[src/rtl/imem_boot_loader_pkg.sv]
// Shared definitions for the instruction-memory boot loader: FSM states, response bytes and
// the word-index to byte-address helper.
package imem_boot_loader_pkg;

  typedef enum logic [2:0] {
    StIdle,
    StLenHi,
    StLenLo,
    StData,
    StChk,
    StAck,
    StNak,
    StDone
  } state_e;

  localparam logic [7:0] AckByte    = 8'h06;
  localparam logic [7:0] NakByte    = 8'h15;
  localparam logic [7:0] DefHdrByte = 8'hA5;

  // Word index to word-aligned byte address in the IF fetch-address format.
  function automatic logic [30:0] word_addr(input logic [15:0] idx);
    return {13'd0, idx, 2'b00};
  endfunction

endpackage

[src/rtl/imem_boot_loader_byte_timeout.sv]
// Inter-byte watchdog: counts enabled idle cycles and pulses expire_o once Limit is reached.
module imem_boot_loader_byte_timeout #(
  parameter int unsigned Limit = 1_000_000
) (
  input  logic clk_i,
  input  logic reset_i,
  input  logic clr_i,
  input  logic en_i,
  output logic expire_o
);

  logic [31:0] cnt_q, cnt_d;

  always_comb begin
    cnt_d = cnt_q;
    if (clr_i || !en_i) begin
      cnt_d = '0;
    end else begin
      cnt_d = cnt_q + 32'd1;
    end
  end

  // Limit of zero disables the watchdog entirely.
  assign expire_o = (Limit != 0) && en_i && !clr_i && (cnt_q == 32'(Limit - 1));

  always_ff @(posedge clk_i) begin
    if (reset_i) begin
      cnt_q <= '0;
    end else begin
      cnt_q <= cnt_d;
    end
  end

endmodule

[src/rtl/imem_boot_loader.sv]
// Receives a framed program image over the UART, writes it into instruction RAM and releases
// the CPU from reset once the image checksum matches.
module imem_boot_loader
  import imem_boot_loader_pkg::*;
#(
  parameter int unsigned MaxWords = 256,
  parameter logic [7:0]  HdrByte  = DefHdrByte,
  parameter int unsigned Timeout  = 1_000_000
) (
  input  logic        clk_i,
  input  logic        reset_i,
  input  logic [7:0]  rx_data_i,
  input  logic        rx_valid_i,
  input  logic        tx_busy_i,
  output logic [7:0]  tx_data_o,
  output logic        tx_start_o,
  output logic        imem_we_o,
  output logic [30:0] imem_waddr_o,
  output logic [31:0] imem_wdata_o,
  output logic        cpu_hold_o,
  output logic        boot_done_o,
  output logic        boot_err_o
);

  localparam int unsigned IdxW = $clog2(MaxWords) + 1;

  state_e            state_q, state_d;
  logic [15:0]       len_q, len_d;
  logic [IdxW-1:0]   idx_q, idx_d;
  logic [1:0]        bcnt_q, bcnt_d;
  logic [23:0]       word_q, word_d;
  logic [7:0]        sum_q, sum_d;
  logic              we_q, we_d;
  logic [30:0]       waddr_q, waddr_d;
  logic [31:0]       wdata_q, wdata_d;
  logic              err_q, err_d;
  logic              active;
  logic              expire;

  assign active = (state_q == StLenHi) || (state_q == StLenLo) ||
                  (state_q == StData)  || (state_q == StChk);

  imem_boot_loader_byte_timeout #(
    .Limit (Timeout)
  ) u_byte_timeout (
    .clk_i    (clk_i),
    .reset_i  (reset_i),
    .clr_i    (rx_valid_i || !active),
    .en_i     (active),
    .expire_o (expire)
  );

  always_comb begin
    state_d    = state_q;
    len_d      = len_q;
    idx_d      = idx_q;
    bcnt_d     = bcnt_q;
    word_d     = word_q;
    sum_d      = sum_q;
    we_d       = 1'b0;
    waddr_d    = waddr_q;
    wdata_d    = wdata_q;
    tx_start_o = 1'b0;
    tx_data_o  = 8'h00;

    unique case (state_q)
      StIdle: begin
        len_d  = '0;
        idx_d  = '0;
        bcnt_d = '0;
        sum_d  = '0;
        if (rx_valid_i && (rx_data_i == HdrByte)) begin
          state_d = StLenHi;
        end
      end
      StLenHi: begin
        if (rx_valid_i) begin
          len_d   = {rx_data_i, 8'h00};
          state_d = StLenLo;
        end
      end
      StLenLo: begin
        if (rx_valid_i) begin
          len_d = {len_q[15:8], rx_data_i};
          if ((len_d == 16'd0) || ({16'd0, len_d} > MaxWords)) begin
            state_d = StNak;
          end else begin
            state_d = StData;
          end
        end
      end
      StData: begin
        if (rx_valid_i) begin
          sum_d  = sum_q + rx_data_i;
          bcnt_d = bcnt_q + 2'd1;
          if (bcnt_q == 2'd3) begin
            we_d    = 1'b1;
            waddr_d = word_addr(16'(idx_q));
            wdata_d = {word_q, rx_data_i};
            idx_d   = idx_q + IdxW'(1);
            if (16'(idx_q) + 16'd1 == len_q) begin
              state_d = StChk;
            end
          end else begin
            word_d = {word_q[15:0], rx_data_i};
          end
        end
      end
      StChk: begin
        if (rx_valid_i) begin
          state_d = (rx_data_i == sum_q) ? StAck : StNak;
        end
      end
      StAck: begin
        tx_data_o = AckByte;
        if (!tx_busy_i) begin
          tx_start_o = 1'b1;
          state_d    = StDone;
        end
      end
      StNak: begin
        tx_data_o = NakByte;
        if (!tx_busy_i) begin
          tx_start_o = 1'b1;
          state_d    = StIdle;
        end
      end
      StDone: begin
      end
      default: state_d = StIdle;
    endcase

    // Watchdog only fires in active states on cycles without a byte.
    if (expire) begin
      state_d = StNak;
    end

    err_d = (state_d == StNak) && (state_q != StNak);
  end

  always_ff @(posedge clk_i) begin
    if (reset_i) begin
      state_q <= StIdle;
      len_q   <= '0;
      idx_q   <= '0;
      bcnt_q  <= '0;
      word_q  <= '0;
      sum_q   <= '0;
      we_q    <= 1'b0;
      waddr_q <= '0;
      wdata_q <= '0;
      err_q   <= 1'b0;
    end else begin
      state_q <= state_d;
      len_q   <= len_d;
      idx_q   <= idx_d;
      bcnt_q  <= bcnt_d;
      word_q  <= word_d;
      sum_q   <= sum_d;
      we_q    <= we_d;
      waddr_q <= waddr_d;
      wdata_q <= wdata_d;
      err_q   <= err_d;
    end
  end

  assign imem_we_o    = we_q;
  assign imem_waddr_o = waddr_q;
  assign imem_wdata_o = wdata_q;
  assign boot_err_o   = err_q;
  assign cpu_hold_o   = (state_q != StDone);
  assign boot_done_o  = (state_q == StDone);

endmodule

[config.mk]
export PLATFORM = asap7
export DESIGN_NAME = imem_boot_loader
export DESIGN_NICKNAME = d
export VERILOG_FILES = /design/src/rtl/imem_boot_loader_pkg.sv /design/src/rtl/imem_boot_loader_byte_timeout.sv /design/src/rtl/imem_boot_loader.sv
export SDC_FILE = /design/constraint.sdc
export NUM_CORES = 1
export LEC_CHECK = 0
export ABC_CLOCK_PERIOD_IN_PS = 670
export BUFFER_PORTS_ARGS = -buffer_cell BUFx2_ASAP7_75t_R
export CAP_MARGIN = 20
export CORE_MARGIN = 1.5
export CORE_UTILIZATION = 40
export CORNER = TC
export CTS_CLUSTER_SIZE = 14
export DETAILED_ROUTE_END_ITERATION = 7
export GPL_ROUTABILITY_DRIVEN = 0
export PLACE_DENSITY = 0.65
export SYNTH_ARGS = -nofsm -noshare
export SYNTH_HDL_FRONTEND = slang
export SYNTH_SLANG_ARGS = --single-unit
[constraint.sdc]
# times in ps, capacitances in fF
create_clock -name clk_i -period 670 [get_ports clk_i]
set_input_delay 100.5 -clock clk_i [delete_from_list [all_inputs] [get_ports clk_i]]
set_output_delay 100.5 -clock clk_i [all_outputs]
set_load 2 [all_outputs]
==> parameters.txt, run 1 <==
Parameter                              Value

Routing
  Routed len/inst ... 1.92 um
  Total M3 wirelength after detailed routing ... just under 800 um
  Post-detailed-route via-to-cell ratio ... 6.87
  Number of vias in the routed layout ... between 6000 and 7000
  M2 layer wirelength in the final routing ... roughly 810 um
  Post-route DRC violation count ... 0
  Router iterations before antenna repair ... 4
  First-iteration detailed-routing DRC count ... 143
  Antenna-violating nets left ... 0
  Routed wire length ... 1770 um
  M4 WL post-DR ... 120 um

Critical path
  Highest fanout seen on the critical path ... 8
  Cell-by-cell listing of the critical path ... OR5x1, OR5x1, OR4x2, OR4x1, OR5x1, XOR2x2, AND2x4
  Slowest library cell on the worst path ... OR5x1
  Most prevalent standard cell on the critical path ... OR5x1
  Nature of the critical path endpoint ... flip-flop
  Required time of the worst setup path ... 740 ps
  Number of buffer and inverter stages on the critical path ... 0
  Arrival time at the worst endpoint ... 526 ps
  Kind of start point of the critical path ... flip-flop
  Largest stage delay, worst path ... around 72 ps
  Worst setup path class ... flip-flop to flip-flop
  Delay-heaviest family, CP ... simple AND/OR/NAND/NOR gates

Clocking
  Post-CTS Setup Inserts ... 0
  Insertion delay of the later-clocked pin in the worst-skew pair ... 85 ps
  Clock tree from TritonCTS ... done
  Buffers from clock root to sink, at most ... 2
  Clock net sink count ... 137
  CTS H-tree depth ... 4
  Total clock buffers created by CTS ... 17
  Clk slew on worst S/H paths ... 17 ps
  Clock root buffer ... BUFx4
  Post-cts sizing count ... 0
  Hold-fix buffer count after cts ... 0

Die
  Die X ... approximately 19 um
  I/O pin total ... 88
  Core area ... 239 um2
  Std-Cell Rows ... 57
  Die outline area ... 345 um2
  Initial Utilization ... 40.6%
  Die Span Y ... 18.6 um

Power and ir drop
  Power Internal ... between 0.3 and 0.4 mW
  Flop pwr share ... 46.5%
  Max IR drop VDD ... about 1.7 mV
  Portion of total power attributed to combinational logic ... 2.2%
  Relative contribution of the clock network to total power ... 51.3%
  Total power density per cell area ... 4840 mW/mm2
  Switching power of the nets ... 0.126 mW
  Fraction of power spent switching nets ... 24.3%
  Lkg Pwr ... 107 nW

Timing
  Slew headroom ... 28.0%
  Setup TNS Final ... 0 ps
  Number of endpoints failing setup at the final stage ... 0
  Tmin final ... 456 ps
  Number of pins exceeding their max-slew limit in the final report ... 0
  Transition time at the pin with the least slew margin ... 230 ps
  Final clock skew ... 6.14 ps
  Share of the clock period used by the worst path after layout ... between 60% and 70%
  RSZ-0062 raised after global routing ... no
  Timing-limited maximum frequency ... 2190 MHz
  Final worst hold slack ... between 60 and 70 ps
  Total count of hold-check failures in the final report ... 0

Global route
  Vias in the first global route ... 5786
  GRT Total Usage ... 6.24%
  Overflow left after global routing ... 0
  Pin count of the biggest net entering global routing ... 67
  Wire length of the first global-routing pass ... 2840 um

Job
  Max-capacitance violation count ... 0

Final layout
  P&R area growth vs syn ... 10.8%
  Post-layout instance count excluding filler cells ... 921
  Final Net Count ... between 800 and 900
  ANT cells ... 0
  Share of final-layout standard cells stronger than drive strength 1 ... 32.8%

Synth
  Warnings from Yosys ... 1
  Count of different cell masters after synthesis ... 33
  Post-synthesis area per instance ... 0.127 um2
  Area of the mapped netlist ... 97.1 um2
  Post-synthesis instance total ... about 760
  Proportion of synthesized chip area in sequential cells ... 41.1%
  Number of register bits inferred by synthesis ... about 140

Place
  Placed cell count ... 889
  Post-DP HPWL ... 1210 um
  Port bufs ... 61

Min path
  Worst hold-check path type ... input port to flip-flop

Run status
  Status ... finished clean
## state kept, by name, summed over array words and instances (netlist names)
name and count:
boot_err_o 1, u_byte_timeout.cnt_q 32, imem_wdata_o 32, sum_q 8, word_q 24, state_q 3
imem_waddr_o 9, idx_q 9, bcnt_q 2, len_q 16, imem_we_o 1
## logic make-up after synthesis
| family | share of synthesized area (%) |
|---|---|
| other cells | 0.0450 |
| flops | 41.1 |
| xor+xnor | 4.95 |
| fa+ha+maj | 1.11 |
| simple gates | 26.1 |
| buf+inv | 9.41 |
| compound gates | 17.3 |
## power groups by stage
stage	clock network (mW)	registers [mW]	logic [mW]
2_1_floorplan	0	0.251	0.0119
3_3_place_gp	0	0.251	0.0116
3_5_place_dp	0	0.251	0.0117
4_1_cts	0.270	0.243	0.0117
5_1_grt	0.278	0.242	0.0125
6_report	0.267	0.242	0.0117
## final timing paths
path                            start                  endpoint  slack (ps)  depth (start not counted)
min reg2reg  u_byte_timeout.cnt_q[19]  u_byte_timeout.cnt_q[19]          66                          2
max           u_byte_timeout.cnt_q[0]  u_byte_timeout.cnt_q[31]         214                          7
max reg2reg   u_byte_timeout.cnt_q[0]  u_byte_timeout.cnt_q[31]         214                          7
min                      rx_data_i[1]           imem_wdata_o[1]          60                          2
## worst reg2reg max path, delay by kind of cell (launching register included)
kind | cells | stage delay, ps
xor+xnor | 1 | 38
simple gates | 6 | 338
flops | 1 | 67
## through the flow
step / setup slack (ps) / total power [mW] / utilization (%) / cell area (um2)
floorplan: 213 / 0.263 / - / 98.2
global placement: 201 / 0.263 / 42.1 / 101
CTS: 216 / 0.524 / 45.0 / 108
detailed placement: 196 / 0.263 / 42.1 / 101
finish: 214 / 0.521 / 45.0 / 108
global route: 203 / 0.532 / 45.0 / 108
## metal layers
| layer | global-route usage, % | part of all wire [%] | vias up |
|---|---|---|---|
| M7 | 0 | 0 | - |
| M6 | 0 | 0 | 0 |
| M5 | 2.34 | 3.8 | 0 |
| M4 | 1.94 | 6.8 | 62 |
| M3 | 10.9 | 44 | 275 |
| M2 | 15.6 | 46 | 3424 |
| M1 | - | - | 2569 |
## cell type report
class | instances | area (um2)
repair buffers | 64 | 4.83
inverters | 82 | 3.60
clock inverters | 12 | 2.46
multi-input cells | 466 | 48.0
well taps | 114 | 3.32
tie cells | 26 | 1.14
fillers | 1201 | 132
clock buffers | 20 | 4.36
flip-flops and latches | 137 | 39.9
## cell usage in the layout, fill, tap and decap left out, drive strengths merged, types with 4 or more instances in the layout
cell type	instances
AND3	47
NAND3	4
INV	89
AND5	6
NAND2	88
OA21	30
OR4	13
TIELO	26
AO21	33
AOI21	10
DFFHQN	137
OR2	16
CKINVDC	5
FA	4
XNOR2	22
OA211	65
OR3	31
BUF	84
OAI21	11
OR5	7
AND2	22
NOR2	30
XOR2	8
AND4	11
## synthesized netlist by cell type
| master | n | share of area (%) |
|---|---|---|
| OA33x2 | 1 | 0.15 |
| OA21x2 | 30 | 3.2 |
| BUFx2 | 76 | 5.7 |
| AND4x1 | 11 | 1.2 |
| INVx2 | 1 | 0.060 |
| OR5x1 | 7 | 0.84 |
| AO32x1 | 1 | 0.12 |
| OR3x1 | 31 | 2.8 |
| MAJx2 | 2 | 0.27 |
| AO221x1 | 1 | 0.15 |
| TIELOx1 | 1 | 0.045 |
| AOI21x1 | 10 | 1.2 |
| FAx1 | 4 | 0.84 |
| AO211x2 | 1 | 0.24 |
| DFFHQNx1 | 137 | 41 |
| OA211x2 | 65 | 7.8 |
| AOI22x1 | 1 | 0.15 |
| OAI21x1 | 11 | 1.3 |
| OR4x2 | 1 | 0.12 |
| NAND3x1 | 4 | 0.66 |
| AND2x2 | 21 | 1.9 |
| AO21x1 | 33 | 3.0 |
| XOR2x2 | 8 | 1.3 |
| AND5x1 | 6 | 0.72 |
| XNOR2x2 | 22 | 3.6 |
| OR2x2 | 16 | 1.4 |
| NOR2x1 | 30 | 2.7 |
| NOR3x1 | 1 | 0.17 |
| OR4x1 | 12 | 1.3 |
| AND3x1 | 47 | 4.2 |
| AND2x4 | 1 | 0.15 |
| NAND2x1 | 88 | 7.9 |
| INVx1 | 81 | 3.6 |
Power figures use the tool's default switching activity.
==> run 2, diff against run 1 <==
--- a/config.mk
+++ b/config.mk
@@ -5,7 +5,7 @@
 export SDC_FILE = /design/constraint.sdc
 export NUM_CORES = 1
 export LEC_CHECK = 0
-export ABC_CLOCK_PERIOD_IN_PS = 670
+export ABC_CLOCK_PERIOD_IN_PS = 374
 export BUFFER_PORTS_ARGS = -buffer_cell BUFx2_ASAP7_75t_R
 export CAP_MARGIN = 20
 export CORE_MARGIN = 1.5
@@ -14,7 +14,7 @@
 export CTS_CLUSTER_SIZE = 14
 export DETAILED_ROUTE_END_ITERATION = 7
 export GPL_ROUTABILITY_DRIVEN = 0
-export PLACE_DENSITY = 0.65
+export PLACE_DENSITY = 0.67
 export SYNTH_ARGS = -nofsm -noshare
 export SYNTH_HDL_FRONTEND = slang
 export SYNTH_SLANG_ARGS = --single-unit
==> constraint.sdc (replaced) <==
# times in ps, capacitances in fF
create_clock -name clk_i -period 374 [get_ports clk_i]
set_input_delay 56.1 -clock clk_i [delete_from_list [all_inputs] [get_ports clk_i]]
set_output_delay 56.1 -clock clk_i [all_outputs]
set_load 2 [all_outputs]
==> run 2 against run 1 <==
The run now ends with setup timing unresolved. Non-clock buffer count up 57. Utilization increased by 2.0 points. Critical path depth rose by 6. First-iteration DRC count down 4.2%. Wire length rose by 2.7%. Sequential power up 79%. Clock-buffer cell count decreased by 1. Sequential share of layout area decreased by 1.6 points. Power up 75%. Cell count is 6.2% higher. Largest cell class unchanged. Highest routed layer unchanged.
==> parameters.txt, run 2 (same netlist as run 1, synthesis figures left out) <==
Parameter                              Value

Power and ir drop
  Lkg Pwr ... ~120 nW
  Max IR drop VDD ... ~3.1 mV
  Total power density per cell area ... between 8000 and 9000 mW/mm2
  Total power after layout ... 0.912 mW

Timing
  Share of the clock period used by the worst path after layout ... 107%
  Total count of hold-check failures in the final report ... 0
  Number of pins exceeding their max-slew limit in the final report ... 0
  Transition time at the pin with the least slew margin ... 136 ps
  RSZ-0062 raised after global routing ... yes
  Tmin final ... 399 ps
  Number of endpoints failing setup at the final stage ... 2
  Setup slack of the critical path after layout ... -24.6 ps
  Slew headroom ... 57.5%
  Final clock skew ... between 6 and 7 ps
  Final worst hold slack ... 17.8 ps
  Timing-limited maximum frequency ... between 2000 and 3000 MHz
  Setup TNS Final ... -26.9 ps

Global route
  Overflow left after global routing ... 0
  Pin count of the biggest net entering global routing ... just under 60
  Vias in the first global route ... 5957
  GRT Total Usage ... between 6 and 7%
  Wire length of the first global-routing pass ... 2900 um

Critical path
  Kind of start point of the critical path ... flip-flop
  Most prevalent standard cell on the critical path ... FAx1
  Worst setup path class ... flip-flop to flip-flop
  Capturing point of the worst reg2reg path ... sum_q[7]
  Critical register-to-register path startpoint ... sum_q[0]
  Arrival time at the worst endpoint ... 469 ps
  FF-to-FF path depth ... 13
  Required time of the worst setup path ... 445 ps
  Highest fanout seen on the critical path ... 2
  Cell-by-cell listing of the critical path ... INVx2, NAND2x2, FAx1, FAx1, MAJx2, INVx2, MAJx2, FAx1, FAx1, XOR2x2, OA211x2, OR3x1, INVx1
  Nature of the critical path endpoint ... flip-flop
  Slowest library cell on the worst path ... DFFHQNx1
  Largest stage delay, worst path ... 58 ps
  Register-to-Register Setup Slack ... -25 ps
  Delay-heaviest family, CP ... adder cells
  Number of buffer and inverter stages on the critical path ... 3

Job
  Max-capacitance violation count ... 0

Routing
  Number of vias in the routed layout ... 6537
  Total M3 wirelength after detailed routing ... between 800 and 900 um
  Post-route DRC violation count ... 0
  M2 layer wirelength in the final routing ... 801 um
  M4 WL post-DR ... about 150 um
  First-iteration detailed-routing DRC count ... 137
  Router iterations before antenna repair ... 4
  Post-detailed-route via-to-cell ratio ... 6.68
  Antenna-violating nets left ... 0
  Routed wire length ... ~1800 um
  Routed len/inst ... roughly 1.9 um

Clocking
  CTS H-tree depth ... 4
  Hold-fix buffer count after cts ... 0
  Clock tree from TritonCTS ... done
  Insertion delay of the later-clocked pin in the worst-skew pair ... ~85 ps
  Total clock buffers created by CTS ... 17
  Buffers from clock root to sink, at most ... 2
  Clk slew on worst S/H paths ... 19 ps
  Clock net sink count ... about 140
  Clock root buffer ... BUFx4

Place
  Post-DP HPWL ... 1300 um
  Worst slack, placed ... -36.2 ps
  Placed Instance Area ... 105 um2
  Placed cell count ... 934
  Port bufs ... 61

Final layout
  Leading cell type in the layout, fill and taps excluded ... DFFHQNx1
  Post-route standard cell area excluding fillers ... roughly 110 um2
  P&R area growth vs syn ... 15.8%
  ANT cells ... 0
  Layout fillers ... 1171
  Final Net Count ... 867
  Post-layout instance count excluding filler cells ... 978
  Leading cell types in the layout, fill and taps excluded ... DFFHQNx1, NAND2x1, INVx1, OA211x2, BUFx2
  Fraction of the core area covered by cells at the end of the flow ... 47.0%
  Share of final-layout standard cells stronger than drive strength 1 ... 38.0%

Die
  Die Span Y ... 18.6 um
  I/O pin total ... between 80 and 90
  Die outline area ... 345 um2
  Initial Utilization ... 40.6%
  Core area ... approximately 240 um2
  Std-Cell Rows ... between 50 and 60
  Die X ... 18.6 um

Min path
  Endpoint of the worst hold-timing path ... imem_wdata_o[6]
  Worst hold-check path type ... input port to flip-flop
  Startpoint of the tightest hold check path ... rx_data_i[6]
  Worst hold path cell count ... 2

Run status
  Violated checks ... setup timing
  Status ... finished, violations left
## run 2: how the worst max path moves through the flow
| stage | start | slack, ps | endpoint | cells past startpoint |
|---|---|---|---|---|
| floorplan | u_byte_timeout.cnt_q[0] | -57 | u_byte_timeout.cnt_q[31] | 7 |
| global route | sum_q[0] | -34 | sum_q[7] | 13 |
| global placement | rx_data_i[0] | -30 | sum_q[7] | 13 |
| finish | sum_q[0] | -25 | sum_q[7] | 13 |
| detailed placement | rx_data_i[0] | -36 | sum_q[7] | 13 |
| CTS | sum_q[0] | -25 | sum_q[7] | 13 |
## run 2: cell type report
cell class,instances,area (um2),area share (%)
clock inverter,13,2.38,2.11
timing repair buffer,121,10.0,8.93
clock buffer,19,3.92,3.49
tie,26,1.14,1.01
sequential,137,40.0,35.6
inverter,82,3.63,3.23
multi-input combinational,466,48.0,42.7
tap,114,3.32,2.96
## run 2: worst reg2reg max path, stage delays in order, from the launching register on
cell and delay, ps:
DFFHQNx1 58, INVx2 13, NAND2x2 13, FAx1 26, FAx1 35, MAJx2 35, INVx2 8, MAJx2 29
FAx1 32, FAx1 30, XOR2x2 35, OA211x2 32, OR3x1 29, INVx1 9
## run 2: metal layers
metal  GRT usage, %  part of all wire, %
M7                0                    0
M6                0                    0
M5             1.80                  2.5
M4             2.25                  8.1
M3             11.6                   45
M2             15.7                   44
## run 2: repair_timing
item,CTS,global route
pin swaps,8,18
setup endpoints to repair,6,6
setup buffers,3,9
gates resized for setup,2,4
## run 2: power breakdown
group,internal [mW],switching (mW),total (mW)
registers,0.434,0.0000401,0.434
clock network,0.244,0.212,0.455
logic,0.00600,0.0163,0.0223
total,0.684,0.228,0.912
==> run 3, diff against run 2 <==
--- a/config.mk
+++ b/config.mk
@@ -5,6 +5,7 @@
 export SDC_FILE = /design/constraint.sdc
 export NUM_CORES = 1
 export LEC_CHECK = 0
+export ABC_AREA = 1
 export ABC_CLOCK_PERIOD_IN_PS = 374
 export BUFFER_PORTS_ARGS = -buffer_cell BUFx2_ASAP7_75t_R
 export CAP_MARGIN = 20
==> run 3 against run 2 <==
Critical path type is now flip-flop to output port. Critical endpoint is now tx_start_o. Area after synthesis rose by 3.0%. The flow now finishes without violations. Cell count rose by 1.7%. Clock-buffer cell count did not move.
==> parameters.txt, run 3 <==
Parameter                              Value

Run status
  Status ... finished clean

Place
  Worst slack, placed ... -5.88 ps
  Post-DP HPWL ... 1330 um
  Placed Instance Area ... between 100 and 150 um2
  Port bufs ... about 60

Critical path
  Nature of the critical path endpoint ... output port
  Largest stage delay, worst path ... 77 ps
  Worst setup path class ... flip-flop to output port
  Register-to-Register Setup Slack ... between 20 and 30 ps
  Arrival time at the worst endpoint ... 301 ps
  Number of buffer and inverter stages on the critical path ... 2
  Required time of the worst setup path ... 318 ps
  Slowest library cell on the worst path ... DFFHQNx2
  Cell-by-cell listing of the critical path ... INVx1, AND3x1, AO21x1, AND2x2, BUFx2
  Kind of start point of the critical path ... flip-flop
  Highest fanout seen on the critical path ... 8
  Delay-heaviest family, CP ... flip-flops

Global route
  Vias in the first global route ... ~6000
  Global-route track usage on M3 ... 12.1%
  Wire length of the first global-routing pass ... 2960 um
  M2 GRT Util ... 14.7%
  Pin count of the biggest net entering global routing ... 54
  Most Used Layer, Global Route ... M2
  Overflow left after global routing ... 0
  GRT Total Usage ... ~6.2%
  Global-route track usage on M4 ... 1.56%

Clocking
  Post-cts sizing count ... 0
  CTS H-tree depth ... 4
  Clock net sink count ... 137
  Total clock buffers created by CTS ... 17
  Buffers from clock root to sink, at most ... 2
  Hold-fix buffer count after cts ... 0
  Clk slew on worst S/H paths ... 18 ps
  Clock root buffer ... BUFx4
  Clock tree from TritonCTS ... done
  Post-CTS Setup Inserts ... 0
  Insertion delay of the later-clocked pin in the worst-skew pair ... 86 ps

Routing
  Router iterations before antenna repair ... 4
  First-iteration detailed-routing DRC count ... 138
  Post-detailed-route via-to-cell ratio ... between 6 and 7
  Number of vias in the routed layout ... approximately 6400
  Antenna-violating nets left ... 0
  Routed len/inst ... 1.82 um
  Routed wire length ... 1810 um
  Post-route DRC violation count ... 0

Synth
  Post-synthesis area per instance ... 0.125 um2
  List of most frequent post-synthesis cells ... DFFHQNx1, INVx1, AO21x1, AOI21x1, BUFx2
  Post-synthesis instance total ... 803
  Biggest area consumer among synthesized cells ... DFFHQNx1
  Proportion of synthesized chip area in sequential cells ... about two fifths
  Number of register bits inferred by synthesis ... 137
  Main flop type after synthesis ... DFFHQNx1
  Area of the mapped netlist ... 100 um2
  Count of different cell masters after synthesis ... 37
  Fraction of post-synthesis cell area in the top cell type by area ... 39.9%
  Warnings from Yosys ... 1
  Count leader, synth ... DFFHQNx1
  Proportion of register bits with asynchronous set or reset after synthesis ... 0%
  Leading post-synthesis cells by cell area ... DFFHQNx1, AOI21x1, AO21x1

Die
  Initial Utilization ... 40.5%
  Die outline area ... 354 um2
  Die X ... 18.8 um
  Die Span Y ... 18.8 um
  Core area ... 247 um2
  I/O pin total ... 88
  Std-Cell Rows ... 58

Final layout
  ANT cells ... 0
  Leading cell types in the layout, fill and taps excluded ... DFFHQNx1, INVx1, AO21x1, AOI21x1, BUFx2
  P&R area growth vs syn ... 13.6%
  Final Net Count ... 882
  Layout fillers ... 1256
  Post-route standard cell area excluding fillers ... 114 um2
  Leading cell type in the layout, fill and taps excluded ... DFFHQNx1
  Share of final-layout standard cells stronger than drive strength 1 ... 28.8%
  Fraction of the core area covered by cells at the end of the flow ... 46.0%

Power and ir drop
  Total power after layout ... 0.955 mW
  Total power density per cell area ... 8400 mW/mm2
  Lkg Pwr ... 109 nW
  Max IR drop VDD ... 5.00 mV

Min path
  Worst hold-check path type ... input port to flip-flop

Timing
  Slew headroom ... 59.0%
  Transition time at the pin with the least slew margin ... 131 ps
  Tmin final ... 357 ps
  RSZ-0062 raised after global routing ... no
  Number of endpoints failing setup at the final stage ... 0
  Timing-limited maximum frequency ... 2800 MHz
  Share of the clock period used by the worst path after layout ... 95.4%
  Number of pins exceeding their max-slew limit in the final report ... 0
  Total count of hold-check failures in the final report ... 0
  Final clock skew ... 6.87 ps
  Setup slack of the critical path after layout ... 17.2 ps

Job
  Max-capacitance violation count ... 0
==> run 3: final timing paths <==
| kind | from | to | cells past startpoint |
|---|---|---|---|
| hold / removal | rx_data_i[6] | imem_wdata_o[6] | 2 |
| setup / recovery | state_q[1] | tx_start_o | 5 |
| hold reg to reg | word_q[21] | word_q[21] | 1 |
| setup reg to reg | sum_q[1] | sum_q[7] | 10 |
==> run 3: logic make-up (layout without fill, tap and decap cells) <==
group / after synthesis / after routing / share of synthesized area (%)
other: 1 / 26 / 0.0437
xor gates and xnor gates: 24 / 24 / 3.86
AOI/OAI and AO/OA: 227 / 227 / 24.1
adders and majority gates: 4 / 4 / 0.816
and+or+nand+nor: 216 / 216 / 20.8
DFF: 137 / 137 / 39.9
buffers and inverters: 194 / 245 / 10.5
==> run 3: cell type report <==
class	instances	area, um2	area share (%)
clock buffers	19	4.24	3.73
tie cells	26	1.14	1.00
repair buffers	79	6.20	5.45
flip-flops and latches	137	40.0	35.2
clock inverters	13	3.22	2.83
inverters	134	5.93	5.22
well taps	116	3.38	2.98
multi-input cells	471	49.6	43.6
==> run 3: routing by layer <==
| metal | routed length [um] | part of all wire [%] |
|---|---|---|
| M7 | 0 | 0 |
| M6 | 0 | 0 |
| M5 | 64 | 3.5 |
| M4 | 106 | 5.9 |
| M3 | 860 | 48 |
| M2 | 774 | 43 |
==> run 3: per-stage QoR <==
| step | TNS, ps | instances | hold WS, ps |
|---|---|---|---|
| after global placement | -5.86 | 963 | 51.7 |
| after global routing | 0 | 995 | 5.49 |
| final | 0 | 995 | 9.66 |
| after CTS | 0 | 995 | 6.90 |
| after floorplan | 0 | 828 | 50.5 |
| after detailed placement | -10.4 | 963 | 52.3 |
==> run 3: where the power goes <==
part	total, mW	internal, mW	switching, mW
Sequential	0.434	0.434	0.0000677
Clock	0.489	0.267	0.222
Combinational	0.0318	0.0112	0.0205
==> run 3: worst register-to-register path, stage delays in order (launching register included) <==
cell and delay, ps:
DFFHQNx1 69, FAx1 35, FAx1 34, OR2x2 33
AOI21x1 12, AO21x1 27, FAx1 29, FAx1 28
XOR2x2 41, NOR2x1 11, OA21x2 25
